$ cat src/rtl/islip_pkg.sv
// Shared iSLIP types and helpers: scheduler state encoding, one-hot pointer
// rotation and iteration-counter width derivation.
package islip_pkg;

    typedef enum logic [1:0] {
        IDLE,
        ARB,
        OFFER,
        DONE
    } islip_state_t;

    // Widest request vector the rotate helper supports.
    localparam int unsigned ISLIP_MAX_N = 256;
    localparam int unsigned ISLIP_IDXW  = 8;

    function automatic int unsigned islip_itw(input int unsigned iter);
        int unsigned w;
        w = $clog2(iter);
        return (w < 1) ? 1 : w;
    endfunction

    // Rotate the low n bits of v left by one; bit n-1 wraps to bit 0.
    function automatic logic [ISLIP_MAX_N-1:0] islip_rotl1(
        input logic [ISLIP_MAX_N-1:0] v,
        input int unsigned            n
    );
        logic [ISLIP_MAX_N-1:0] r;
        r = '0;
        for (int unsigned i = 0; i < ISLIP_MAX_N; i++) begin
            if (i < n) begin
                r[ISLIP_IDXW'((i + 1) % n)] = v[ISLIP_IDXW'(i)];
            end
        end
        return r;
    endfunction

endpackage

$ cat src/rtl/islip_rr_ptr_reg.sv
// One-hot round-robin pointer register: on upd_en the pointer moves to one past
// the supplied one-hot position. Shared by the grant and accept arbiters.
module islip_rr_ptr_reg
    import islip_pkg::*;
#(
    parameter int unsigned N = 32
) (
    input  logic         clk,
    input  logic         rst_n,
    input  logic         upd_en,
    input  logic [N-1:0] upd_onehot,
    output logic [N-1:0] ptr
);

    logic [N-1:0] ptr_next;

    always_comb begin
        ptr_next = N'(islip_rotl1(ISLIP_MAX_N'(upd_onehot), N));
    end

    always_ff @(posedge clk) begin
        if (!rst_n) begin
            ptr <= N'(1);
        end else if (upd_en) begin
            ptr <= ptr_next;
        end
    end

endmodule

$ cat src/rtl/islip_grant_ptr_ctrl.sv
// Per-output iSLIP grant controller: feeds the priority encoder, offers its grant
// and keeps the round-robin pointer. ISLIP_GRANT_STATS_EN adds accept/reject counters.
module islip_grant_ptr_ctrl
    import islip_pkg::*;
#(
    parameter int unsigned N    = 32,
    parameter int unsigned ITER = 4,
    parameter int unsigned ITW  = islip_itw(ITER)
) (
    input  logic           clk,
    input  logic           rst_n,
    input  logic           sched_start,
    input  logic [N-1:0]   req_in,
    input  logic [N-1:0]   in_matched,
    output logic [N-1:0]   enc_req,
    output logic [N-1:0]   enc_ptr,
    input  logic [N-1:0]   enc_grant,
    output logic           grant_valid,
    output logic [N-1:0]   grant_vec,
    input  logic           grant_accept,
    input  logic           grant_reject,
    output logic [ITW-1:0] iter_idx,
    output logic           sched_done,
    output logic           matched
`ifdef ISLIP_GRANT_STATS_EN
    ,
    output logic [15:0]    accept_cnt,
    output logic [15:0]    reject_cnt
`endif
);

    localparam logic [ITW-1:0] LAST_ITER = ITW'(ITER - 1);

    islip_state_t   state_q, state_d;
    logic [ITW-1:0] iter_q, iter_d;
    logic [N-1:0]   gvec_q, gvec_d;
    logic           matched_q, matched_d;
    logic           ptr_upd;

    assign enc_req = req_in & ~in_matched;

    islip_rr_ptr_reg #(
        .N (N)
    ) u_ptr (
        .clk        (clk),
        .rst_n      (rst_n),
        .upd_en     (ptr_upd),
        .upd_onehot (gvec_q),
        .ptr        (enc_ptr)
    );

    always_comb begin
        state_d   = state_q;
        iter_d    = iter_q;
        gvec_d    = gvec_q;
        matched_d = matched_q;
        ptr_upd   = 1'b0;
        case (state_q)
            IDLE: begin
                if (sched_start) begin
                    state_d   = ARB;
                    iter_d    = '0;
                    matched_d = 1'b0;
                    gvec_d    = '0;
                end
            end
            ARB: begin
                if (|enc_grant) begin
                    gvec_d  = enc_grant;
                    state_d = OFFER;
                end else if (iter_q == LAST_ITER) begin
                    state_d = DONE;
                end else begin
                    iter_d = iter_q + 1'b1;
                end
            end
            OFFER: begin
                // Accept has priority; only a first-iteration accept moves the pointer.
                if (grant_accept) begin
                    matched_d = 1'b1;
                    ptr_upd   = (iter_q == '0);
                    state_d   = DONE;
                end else if (grant_reject) begin
                    gvec_d = '0;
                    if (iter_q == LAST_ITER) begin
                        state_d = DONE;
                    end else begin
                        iter_d  = iter_q + 1'b1;
                        state_d = ARB;
                    end
                end
            end
            DONE: begin
                state_d = IDLE;
            end
            default: begin
                state_d = IDLE;
            end
        endcase
    end

    always_ff @(posedge clk) begin
        if (!rst_n) begin
            state_q   <= IDLE;
            iter_q    <= '0;
            gvec_q    <= '0;
            matched_q <= 1'b0;
        end else begin
            state_q   <= state_d;
            iter_q    <= iter_d;
            gvec_q    <= gvec_d;
            matched_q <= matched_d;
        end
    end

    assign grant_valid = (state_q == OFFER);
    assign sched_done  = (state_q == DONE);
    assign grant_vec   = gvec_q;
    assign iter_idx    = iter_q;
    assign matched     = matched_q;

`ifdef ISLIP_GRANT_STATS_EN
    always_ff @(posedge clk) begin
        if (!rst_n) begin
            accept_cnt <= '0;
            reject_cnt <= '0;
        end else if (state_q == OFFER) begin
            if (grant_accept) begin
                if (accept_cnt != '1) accept_cnt <= accept_cnt + 16'd1;
            end else if (grant_reject) begin
                if (reject_cnt != '1) reject_cnt <= reject_cnt + 16'd1;
            end
        end
    end
`endif

endmodule

$ cat config.mk
export PLATFORM = ihp-sg13g2
export DESIGN_NAME = islip_grant_ptr_ctrl
export DESIGN_NICKNAME = d
export VERILOG_FILES = /design/src/rtl/islip_pkg.sv /design/src/rtl/islip_rr_ptr_reg.sv /design/src/rtl/islip_grant_ptr_ctrl.sv
export SDC_FILE = /design/constraint.sdc
export NUM_CORES = 1
export LEC_CHECK = 0
export ABC_CLOCK_PERIOD_IN_PS = 1800
export BUFFER_PORTS_ARGS = -buffer_cell sg13g2_buf_2
export CORE_ASPECT_RATIO = 1.5
export CORE_MARGIN = 25
export CORE_UTILIZATION = 45
export DETAILED_ROUTE_END_ITERATION = 7
export GPL_ROUTABILITY_DRIVEN = 0
export GPL_TIMING_DRIVEN = 1
export HOLD_SLACK_MARGIN = 0.1
export PLACE_DENSITY = 0.82
export SYNTH_ARGS = -nofsm -noshare
export SYNTH_HDL_FRONTEND = slang
export SYNTH_SLANG_ARGS = --single-unit
$ cat constraint.sdc
create_clock -name clk -period 1.8 [get_ports clk]
set_clock_uncertainty 0.2 [all_clocks]
set_input_delay 0.36 -clock clk [delete_from_list [all_inputs] [get_ports clk]]
set_output_delay 0.36 -clock clk [all_outputs]
set_load 0.01 [all_outputs]
Word-level counts from Yosys, hierarchy flattened

Index checks and enable logic that the tools add are counted.

Add/subtract/negate cells: 1
Reduce and logical (&&, ||, !) cells: 9
Muxes and demuxes: 23
Shifts and indexed selects: 0
Div/mod/pow operators: 0
Order comparisons: 0
$mul: 0
Equality and inequality tests: 12
Bitwise logic cells: 2

Operators with widths:

| cell                                                   | count |
|---|---|
| 2-to-1 mux 32 bit                                      | 4 |
| case mux 32 bit (3 select lines)                       | 1 |
| AND 32 bit                                             | 1 |
| inverter 32 bit                                        | 1 |
| OR reduction 32 bit                                    | 1 |
| 2-to-1 mux 2 bit                                       | 11 |
| AND reduction 5 bit                                    | 2 |
| inequality test 2 bit (second input constant)          | 4 |
| case mux 2 bit (4 select lines)                        | 1 |
| equality test 2 bit (second input constant)            | 3 |
| case mux 2 bit (3 select lines)                        | 1 |
| AND reduction 3 bit                                    | 2 |
| zero test 2 bit                                        | 2 |
| 2-to-1 mux 1 bit                                       | 4 |
| inequality test 2 x 1 -> 1 bit (second input constant) | 2 |
| inequality test 3 x 1 -> 1 bit (second input constant) | 1 |
| inequality test 3 bit (second input constant)          | 1 |
| nonzero test 3 bit                                     | 1 |
| adder 2 x 1 -> 2 bit (second input constant)           | 1 |
| equality test 2 x 1 -> 1 bit (second input constant)   | 1 |
| case mux 1 bit (2 select lines)                        | 1 |
| nonzero test 2 bit                                     | 1 |

Output and inout bits: 101
Memories: 0
Bits in writable memories: 0
Flip-flop bits (word level): 69
Latch bits: 0
ROM bits: 0
Word-level logic and storage cells: 52
Bits of input ports: 101

Longest topological paths before layout

Gate-level depths: netlist (run 1).

Depth in word-level cells: 5
Gate-level depth with buffers: 9
Gate-level depth less buffers: 7

Modules after synthesis

Synthesis (run 1) repeated with hierarchy kept, for this count alone.

Cells, all modules: 379
Area total of the unflattened synthesis: 7003.5 µm²

Modules (own cells, without submodules):

| module               | instances | cells an instance | area an instance (µm²) | sequential area each (µm²) |
|---|---|---|---|---|
| islip_grant_ptr_ctrl | 1         | 273               | 4338.2                 | 1812.6 |
| islip_rr_ptr_reg     | 1         | 106               | 2665.4                 | 1567.6 |

Least setup slack after synthesis (run 1)

OpenSTA, ideal clock, no wires.

Kind: input to register
From: input port enc_grant[27]
To: register gvec_q[0] (netlist: grant_vec[0])
Stages: 7
Data arrival time: 1.187 ns
Slack: 0.296 ns
Library setup time: 0.117 ns
Buffers on the path: 2
Required time: 1.483 ns
Cell sequence: nor4_2 nand4_1 nor3_2 a21o_1 buf_8 buf_16 a21o_1

Word-level cells in the longest chain between the ends: 3

Ends and longest elaborated chain:

| item                                   | line                        | RTL |
|---|---|---|
| from (decl)                            | islip_grant_ptr_ctrl.sv:17  | `input logic [N-1:0] enc_grant,` |
| OR reduction 32 bit                    | islip_grant_ptr_ctrl.sv:68  | `if (\|enc_grant) begin` |
| inequality test 2 bit (no source line) | --                          |  |
| AND reduction 5 bit (no source line)   | --                          |  |
| to (signal assigned)                   | islip_grant_ptr_ctrl.sv:111 | `gvec_q <= gvec_d;` |
| to (decl)                              | islip_grant_ptr_ctrl.sv:36  | `logic [N-1:0] gvec_q, gvec_d;` |

Every way passes these cells.
A chain may end at the register's enable or synchronous reset.

Final worst setup path (run 1)

From: input port enc_grant[3]
To: register gvec_q[9] (netlist: grant_vec[9])

The elaborated chain is that of the path after synthesis.

==> results of run 1 <==
## flip-flops by register name (all words and copies together) (netlist names)
signal	flops
iter_idx	2
matched	1
state_q	2
u_ptr.ptr	32
grant_vec	32
## cell usage in the layout, fill, tap and decap left out, drive strengths merged, types with 2 or more instances in the layout
master         n
buf          252
dfrbpq        69
tiehi         69
nand2         41
dlygate4sd3   35
and2          34
a21o          34
nor2b         33
nand2b        33
a21oi         33
inv           17
nor4           9
nor2           6
o21ai          4
a221oi         2
nor3           2
## timing repair
item / CTS / global route
setup buffers: 0 / 2
gates resized for setup: 0 / 5
endpoints found under the hold margin: 34 / 0
setup endpoints to repair: 0 / 26
hold buffers: 35 / 0
## metrics by stage
step	setup WS [ns]	hold WS, ns	power (W)
2_1_floorplan	0.296	0.108	0.00234
3_3_place_gp	0.0269	0.0916	0.00249
3_5_place_dp	-0.0446	0.0958	0.00251
4_1_cts	0.00683	0.106	0.00367
5_1_grt	0.0241	0.121	0.00379
6_report	0.113	0.101	0.00366
## per-layer routing
metal,share of wire,routed length (µm),global-route usage,up-vias
Metal1,-,-,-,1775
Metal2,0.54,10200,0.249,1546
Metal3,0.41,7720,0.130,99
Metal4,0.046,872,0.00768,0
Metal5,0,0,0,-
## cell type report
| cell class | instances | share of cell area |
|---|---|---|
| flip-flops and latches | 69 | 0.362 |
| repair buffers | 270 | 0.284 |
| multi-input cells | 238 | 0.248 |
| tie cells | 69 | 0.0537 |
| clock buffers | 17 | 0.0420 |
| clock inverters | 11 | 0.00642 |
| inverters | 6 | 0.00350 |
## where the power goes
| part | internal (W) | switching, W |
|---|---|---|
| clock network | 0.000687 | 0.000425 |
| registers | 0.00213 | 0.0000280 |
| logic | 0.000211 | 0.000171 |
## worst paths after layout
check,startpoint,to,slack (ns),cells past startpoint
min reg2reg,u_ptr.ptr[4],u_ptr.ptr[4],0.10,2
max reg2reg,state_q[0],u_ptr.ptr[13],0.18,7
min,u_ptr.ptr[4],u_ptr.ptr[4],0.10,2
max,enc_grant[3],grant_vec[9],0.11,8
## tightest hold or removal path: cells and delay by family (launching register included)
kind | cells | cell delay (ns)
AND/OR/NAND/NOR | 1 | 0.04
flip-flops | 1 | 0.18
AO/OA/AOI/OAI | 1 | 0.05
## logic make-up after synthesis
logic type             Yosys count
other                            1
AOI/OAI and AO/OA               74
and+or+nand+nor                164
buffers and inverters           23
DFF                             69
==> impl_results.md, run 1 <==
* Outcome: finished, violations left
* Failing checks: fanout limit
* Ys flop type: dfrbpq_1
* Total GRT Usage at 0.0927
* Post-route cell area at 0.00933 mm²
* CTS tree: done
* Die area at 0.0275 mm²
* Maximum vdd ir drop at 0.00394 V
* Yosys cell types at 27
* Detail-routed via count per cell at 5.03
* Yosys warns at 1
* Clk sinks at 69
* Clock Latency Late Sink at 0.34 ns
* Commonest cells post-synth: dfrbpq_1 (69), nand2_1 (41), a21o_1 (34), and2_1 (34)
* DR iter-0 viols at 302
* Yosys reg bits at 69
* H-tree depth at 4
* Top Family by Delay on Critical Path: buffers and inverters
* Final Util at 0.732
* Clock buffer depth at 2
* Final ANT Viol Nets at 0
* Final Hold Fails at 0
* Root Driver: buf_4
* Diode count at 0
* Synth Instances at 331
* Static leakage at 279 nW
* Pins over their fanout limit at 1
* WP data arrival at 1.70 ns
* Largest net degree at the start of global routing at 17
* Final Critical Period at 1.69 ns
* Final setup fails at 0
* Post-synthesis mux area share at 0
* Fmax at 0.593 GHz
* Slew Viols, Final at 0
* Tap cells at 0
* Layout net count at 772
* Worst path buffer plus inverter count at 3
* Area grow syn2layout at 56.1%
* Multi-input gate area at 0.00231 mm²
* TritonRoute pass-1 iters at 4
* Num rows at 36
* Most common cell on crit path: buf_2
* Hpwl dp at 15100 µm
* Critical Path Sink Type: register
* Combinational family with the most area after synthesis: simple AND/OR/NAND/NOR gates
* Worst path max stage delay at 0.37 ns
* Die H at 191 µm
* Initial Util at 0.469
* FF+latch area at 0.00338 mm²
* Worst rel slew slack at 0.866
* Worst-path maximum fanout at 8
* Xor/xnor share of the synthesized area at 0
* Vias at 3420
* Vias in the first global route at 3446
* DRT Wirelength at 18800 µm
* Mapped Area at 0.00597 mm²
* Overflow after GRT at 0
* Area post-placement at 0.00827 mm²
* Die width at 144 µm
* Main area contributors after synthesis: dfrbpq_1 (57%), a21o_1 (7.2%), and2_1 (5.2%)
* CP required at 1.82 ns
* Sum of negative setup slack at 0 ns
* # DRC at 0
* Clk pin slew, worst setup/hold paths at 0.03 ns
* Simple-gate share of the synthesized area at 0.250
* Inst Count DP at 615
* Drt wl/cell at 27.6 µm
* Number of fill cells at 584
* Core ar. at 0.0127 mm²
* Worst Tran Pin Value at 0.336 ns
* Seq/Total Area, Yosys at 0.566
* Port Buffers at 201
* Final worst-path cycle share at 0.937
* Compound-cell area share of the yosys netlist at 0.135
* Initial antenna violation count at 0
* HP Class: register to register
* PwrDens at 392 mW/mm²
* First-pass GRT wire length at 27100 µm
* Crit-path cells: dlygate4sd3_1 > buf_2 > nor4_1 > nand2_1 > nor3_2 > a21o_2 > buf_2 > a21o_1
* RSZ-0062 raised after global routing: no
* Cell Count, Final, Fillers Out at 680
* Crit-path slowest cell: dlygate4sd3_1
* # IOs at 202
* Top cell type's share of synthesized area at 0.566
* Max-cap violations at 0
* Setup CP Type: input port to register
* Inserted Clock Buffers at 17
* Critical path startpoint category: input port
* Synth area leader: dfrbpq_1
* Share of layout cells above drive strength 1 at 0.340
* Count leader, synth: dfrbpq_1
* Mean Syn Cell Area at 18.0 µm²
Power figures use the tool's default switching activity.
==> run 2: changes to the inputs <==
--- a/config.mk
+++ b/config.mk
@@ -7,14 +7,16 @@
 export LEC_CHECK = 0
 export ABC_CLOCK_PERIOD_IN_PS = 1800
 export BUFFER_PORTS_ARGS = -buffer_cell sg13g2_buf_2
+export CELL_PAD_IN_SITES_DETAIL_PLACEMENT = 1
+export CELL_PAD_IN_SITES_GLOBAL_PLACEMENT = 2
 export CORE_ASPECT_RATIO = 1.5
 export CORE_MARGIN = 25
-export CORE_UTILIZATION = 45
+export CORE_UTILIZATION = 28
 export DETAILED_ROUTE_END_ITERATION = 7
 export GPL_ROUTABILITY_DRIVEN = 0
 export GPL_TIMING_DRIVEN = 1
 export HOLD_SLACK_MARGIN = 0.1
-export PLACE_DENSITY = 0.82
+export PLACE_DENSITY = 0.84
 export SYNTH_ARGS = -nofsm -noshare
 export SYNTH_HDL_FRONTEND = slang
 export SYNTH_SLANG_ARGS = --single-unit
==> run 2 against run 1 <==
  * The flow still finishes with violations (fanout limit)
  * Sequential power barely moved
  * Power rose by 21%
  * Wire length grew 4.0%
  * Critical path type unchanged
  * Critical endpoint is now iter_idx[0]
  * Largest power group unchanged
==> impl_results.md, run 2 (synthesis results as in run 1) <==
* TritonRoute pass-1 iters at 4
* Final ANT Viol Nets at 0
* Core ar. at 0.0206 mm²
* First-pass GRT wire length at 27900 µm
* HP Class: register to register
* Vias at 3202
* Multi-input gate area at 0.00231 mm²
* Layout net count at 753
* Drt wl/cell at 29.6 µm
* Sum of negative setup slack at 0 ns
* Inserted Clock Buffers at 17
* DR iter-0 viols at 97
* Most frequent cells in the layout: buf_2 (205), dfrbpq_1 (69), tiehi (69), nand2_1 (41), and2_1 (34)
* Inst Count DP at 617
* Metal4 WL at 32 µm
* PwrDens at 471 mW/mm²
* Cell Count, Final, Fillers Out at 661
* Initial antenna violation count at 0
* Commonest non-fill, non-tap cell in the layout: buf_2
* Worst rel slew slack at 0.913
* Die area at 0.0387 mm²
* Flop2flop setup slack at 0.25 ns
* RSZ-0062 raised after global routing: no
* Overflow after GRT at 0
* Maximum vdd ir drop at 0.0104 V
* Worst Tran Pin Value at 0.218 ns
* Num rows at 46
* Static leakage at 700 nW
* Max-cap violations at 0
* Metal3 WL post-DR at 9590 µm
* Worst-path maximum fanout at 5
* # DRC at 0
* Failing checks: fanout limit
* CP required at 1.77 ns
* Hpwl dp at 16700 µm
* Outcome: finished, violations left
* Clock Latency Late Sink at 0.29 ns
* FF+latch area at 0.00338 mm²
* Pins over their fanout limit at 1
* Root Driver: buf_8
* Die width at 169 µm
* Critical Path Sink Type: register
* Final Hold Fails at 0
* Number of fill cells at 1477
* Final worst-path cycle share at 0.955
* DRT Wirelength at 19500 µm
* Final setup fails at 0
* Port Buffers at 201
* Total GRT Usage at 0.0675
* H-tree depth at 4
* Vias in the first global route at 3510
* Setup ws final at 0.0817 ns
* Area grow syn2layout at 56.9%
* Metal2 Routed Length at 9930 µm
* Largest net degree at the start of global routing at 17
* Clk pin slew, worst setup/hold paths at 0.03 ns
* Tap cells at 0
* Diode count at 0
* Die H at 229 µm
* Post-place setup slack at 0.0707 ns
* WP data arrival at 1.69 ns
* CTS tree: done
* # IOs at 202
* Critical path startpoint category: input port
* Max Used Layer: Metal4
* Share of layout cells above drive strength 1 at 0.349
* Detail-routed via count per cell at 4.84
* Setup CP Type: input port to register
* Fmax at 0.582 GHz
* Final Critical Period at 1.72 ns
* Clk sinks at 69
* Slew Viols, Final at 0
* Initial Util at 0.290
* Clock buffer depth at 2
* Total power at 0.00441 W
## run 2: cell count changes in the layout (fill, tap and decap cells not counted), sizes merged
cell         previous run  this run
dlygate4sd3            35        16
## run 2: power by group
group          internal [W]  switching (W)  total, W
clock               0.00135       0.000546   0.00189
combinational      0.000188       0.000167  0.000355
sequential          0.00214      0.0000278   0.00217
## run 2: critical path: stages
cell and delay, ns:
dlygate4sd3_1 0.38, buf_2 0.09, nor4_1 0.17, nand2_1 0.13, nor3_2 0.13, buf_1 0.17
or3_2 0.12, and4_1 0.13
## run 2: timing repair
action                     4_1_cts  5_1_grt
hold buffers                    16        0
resized for setup                0        4
hold endpoints to repair        16        0
setup endpoints to repair        0       31
setup buffers                    0        0
## run 2: worst paths after layout
path | end | startpoint | cells after the start
max reg2reg | grant_vec[14] | state_q[1] | 7
min | u_ptr.ptr[8] | u_ptr.ptr[8] | 2
max | iter_idx[0] | enc_grant[3] | 8
min reg2reg | u_ptr.ptr[8] | u_ptr.ptr[8] | 2
## run 2: per-layer routing
metal   track usage  vias up
Metal1            -     1739
Metal5            0        -
Metal2        0.161     1452
Metal4            0        0
Metal3        0.114       11
## run 2: final cells by class
cell class	instances	area share
Clock buffer	17	0.0799
Sequential cell	69	0.361
Inverter	6	0.00348
Multi-Input combinational cell	238	0.247
Tie cell	69	0.0534
Timing Repair Buffer	251	0.250
Clock inverter	11	0.00639
## run 2: metrics by stage
| stage | hold WS, ns | area (µm²) | utilization |
|---|---|---|---|
| 6_report | 0.106 | 9370 | 0.455 |
| 2_1_floorplan | 0.108 | 6470 | - |
| 5_1_grt | 0.101 | 9370 | 0.455 |
| 3_5_place_dp | 0.0991 | 8290 | 0.402 |
| 3_3_place_gp | 0.0912 | 8290 | 0.402 |
| 4_1_cts | 0.100 | 9360 | 0.454 |
==> run 3: changes to the inputs <==
--- a/config.mk
+++ b/config.mk
@@ -16,6 +16,7 @@
 export GPL_ROUTABILITY_DRIVEN = 0
 export GPL_TIMING_DRIVEN = 1
 export HOLD_SLACK_MARGIN = 0.1
+export MAX_ROUTING_LAYER = Metal4
 export PLACE_DENSITY = 0.84
 export SYNTH_ARGS = -nofsm -noshare
 export SYNTH_HDL_FRONTEND = slang
==> run 3 against run 2 <==
  * The flow still finishes with violations (fanout limit)
  * Wire length rose by 0.14%
  * Maximum frequency rose by 0.17%
  * Clock power barely moved
  * Worst hold slack got worse by 0.0011 ns
  * Critical path depth did not move
  * Clock-buffer cell count did not move
==> impl_results.md, run 3 (synthesis results as in run 1) <==
* Detail-routed via count per cell at 4.82
* GRT Metal2 Usage at 0.162
* Post-CTS setup buffers at 0
* CTS tree: done
* Hold Path Depth at 2
* DRT Wirelength at 19600 µm
* Critical Path Sink Type: register
* Final worst-path cycle share at 0.953
* Initial Util at 0.290
* Metal4 Resource Use GR at 0
* Fmax at 0.583 GHz
* Commonest non-fill, non-tap cell in the layout: buf_2
* Setup CP Type: input port to register
* TritonRoute pass-1 iters at 4
* Max-cap violations at 0
* Tap cells at 0
* Num rows at 46
* Static leakage at 699 nW
* # DRC at 0
* Root Driver: buf_8
* Critical path startpoint category: input port
* Overflow after GRT at 0
* Worst rel slew slack at 0.913
* Inserted Clock Buffers at 17
* Largest net degree at the start of global routing at 17
* Outcome: finished, violations left
* Clock Latency Late Sink at 0.29 ns
* H-tree depth at 4
* Pins over their fanout limit at 1
* Post-place setup slack at 0.0707 ns
* CP required at 1.77 ns
* Die area at 0.0387 mm²
* Initial antenna violation count at 0
* Clock buffer depth at 2
* WP data arrival at 1.69 ns
* GR peak layer: Metal2
* Share of layout cells above drive strength 1 at 0.349
* Die H at 229 µm
* FF+latch area at 0.00338 mm²
* Final ANT Viol Nets at 0
* Number of fill cells at 1477
* Worst Tran Pin Value at 0.218 ns
* Final Hold Fails at 0
* Vias at 3192
* Total GRT Usage at 0.0938
* Layout net count at 754
* Port Buffers at 201
* HP Class: register to register
* # IOs at 202
* Final Critical Period at 1.72 ns
* Sum of negative setup slack at 0 ns
* Vias in the first global route at 3521
* PwrDens at 470 mW/mm²
* Maximum vdd ir drop at 0.0104 V
* First-pass GRT wire length at 28000 µm
* Clk sinks at 69
* Diode count at 0
* Worst-path maximum fanout at 5
* Slew Viols, Final at 0
* Clk pin slew, worst setup/hold paths at 0.03 ns
* Core ar. at 0.0206 mm²
* Worst Reg2Reg Path Length in Cells at 7
* Final setup fails at 0
* Failing checks: fanout limit
* Hpwl dp at 16700 µm
* Most frequent cells in the layout: buf_2 (205), dfrbpq_1 (69), tiehi (69), nand2_1 (41), and2_1 (34)
* Multi-input gate area at 0.00231 mm²
* RSZ-0062 raised after global routing: no
* Area grow syn2layout at 57.2%
* DR iter-0 viols at 83
* Drt wl/cell at 29.6 µm
* Die width at 169 µm
* Global routing usage on Metal3 at 0.113
* Setup ws final at 0.0847 ns
## run 3: cell count changes in the layout (fill, tap and decap cells not counted)
cell / before / now
dlygate4sd3_1: 16 / 17
## run 3: what timing repair did
item,CTS,global route
resized for setup,0,4
hold buffers,16,1
setup endpoints to repair,0,31
endpoints found under the hold margin,16,1
## run 3: per-stage QoR
| step | hold slack, ns | instances | power [W] | cell area (µm²) | util |
|---|---|---|---|---|---|
| 6_report | 0.104 | 662 | 0.00441 | 9390 | 0.455 |
| 5_1_grt | 0.101 | 662 | 0.00456 | 9390 | 0.455 |
| 4_1_cts | 0.100 | 661 | 0.00445 | 9360 | 0.454 |
| 3_5_place_dp | 0.0991 | 617 | 0.00252 | 8290 | 0.402 |
| 3_3_place_gp | 0.0912 | 617 | 0.00251 | 8290 | 0.402 |
| 2_1_floorplan | 0.108 | 399 | 0.00234 | 6470 | - |
## run 3: final timing paths
check,startpoint,endpoint,slack (ns)
worst max-delay path,enc_grant[3],iter_idx[0],0.08
worst min register to register,u_ptr.ptr[8],u_ptr.ptr[8],0.10
worst max register to register,state_q[0],u_ptr.ptr[19],0.27
worst min-delay path,u_ptr.ptr[8],u_ptr.ptr[8],0.10
## run 3: critical path, stage by stage
cell and delay, ns:
dlygate4sd3_1 0.38, buf_2 0.09, nor4_1 0.17, nand2_1 0.12
nor3_2 0.13, buf_1 0.18, or3_2 0.12, and4_1 0.13
## run 3: final cells by class
cell class / count / share of cell area
Tie cell: 69 / 0.0533
Sequential cell: 69 / 0.360
Timing Repair Buffer: 252 / 0.251
Clock inverter: 11 / 0.00638
Multi-Input combinational cell: 238 / 0.246
Clock buffer: 17 / 0.0798
Inverter: 6 / 0.00348
## run 3: where the power goes
| group | internal [W] | switching (W) | total (W) |
|---|---|---|---|
| Sequential | 0.00214 | 0.0000278 | 0.00217 |
| Clock | 0.00135 | 0.000546 | 0.00189 |
| Combinational | 0.000189 | 0.000168 | 0.000357 |
## run 3: layer usage
layer	routed length, µm	up-vias
Metal2	9960	1440
Metal4	38	0
Metal5	0	-
Metal3	9580	10
Metal1	-	1742
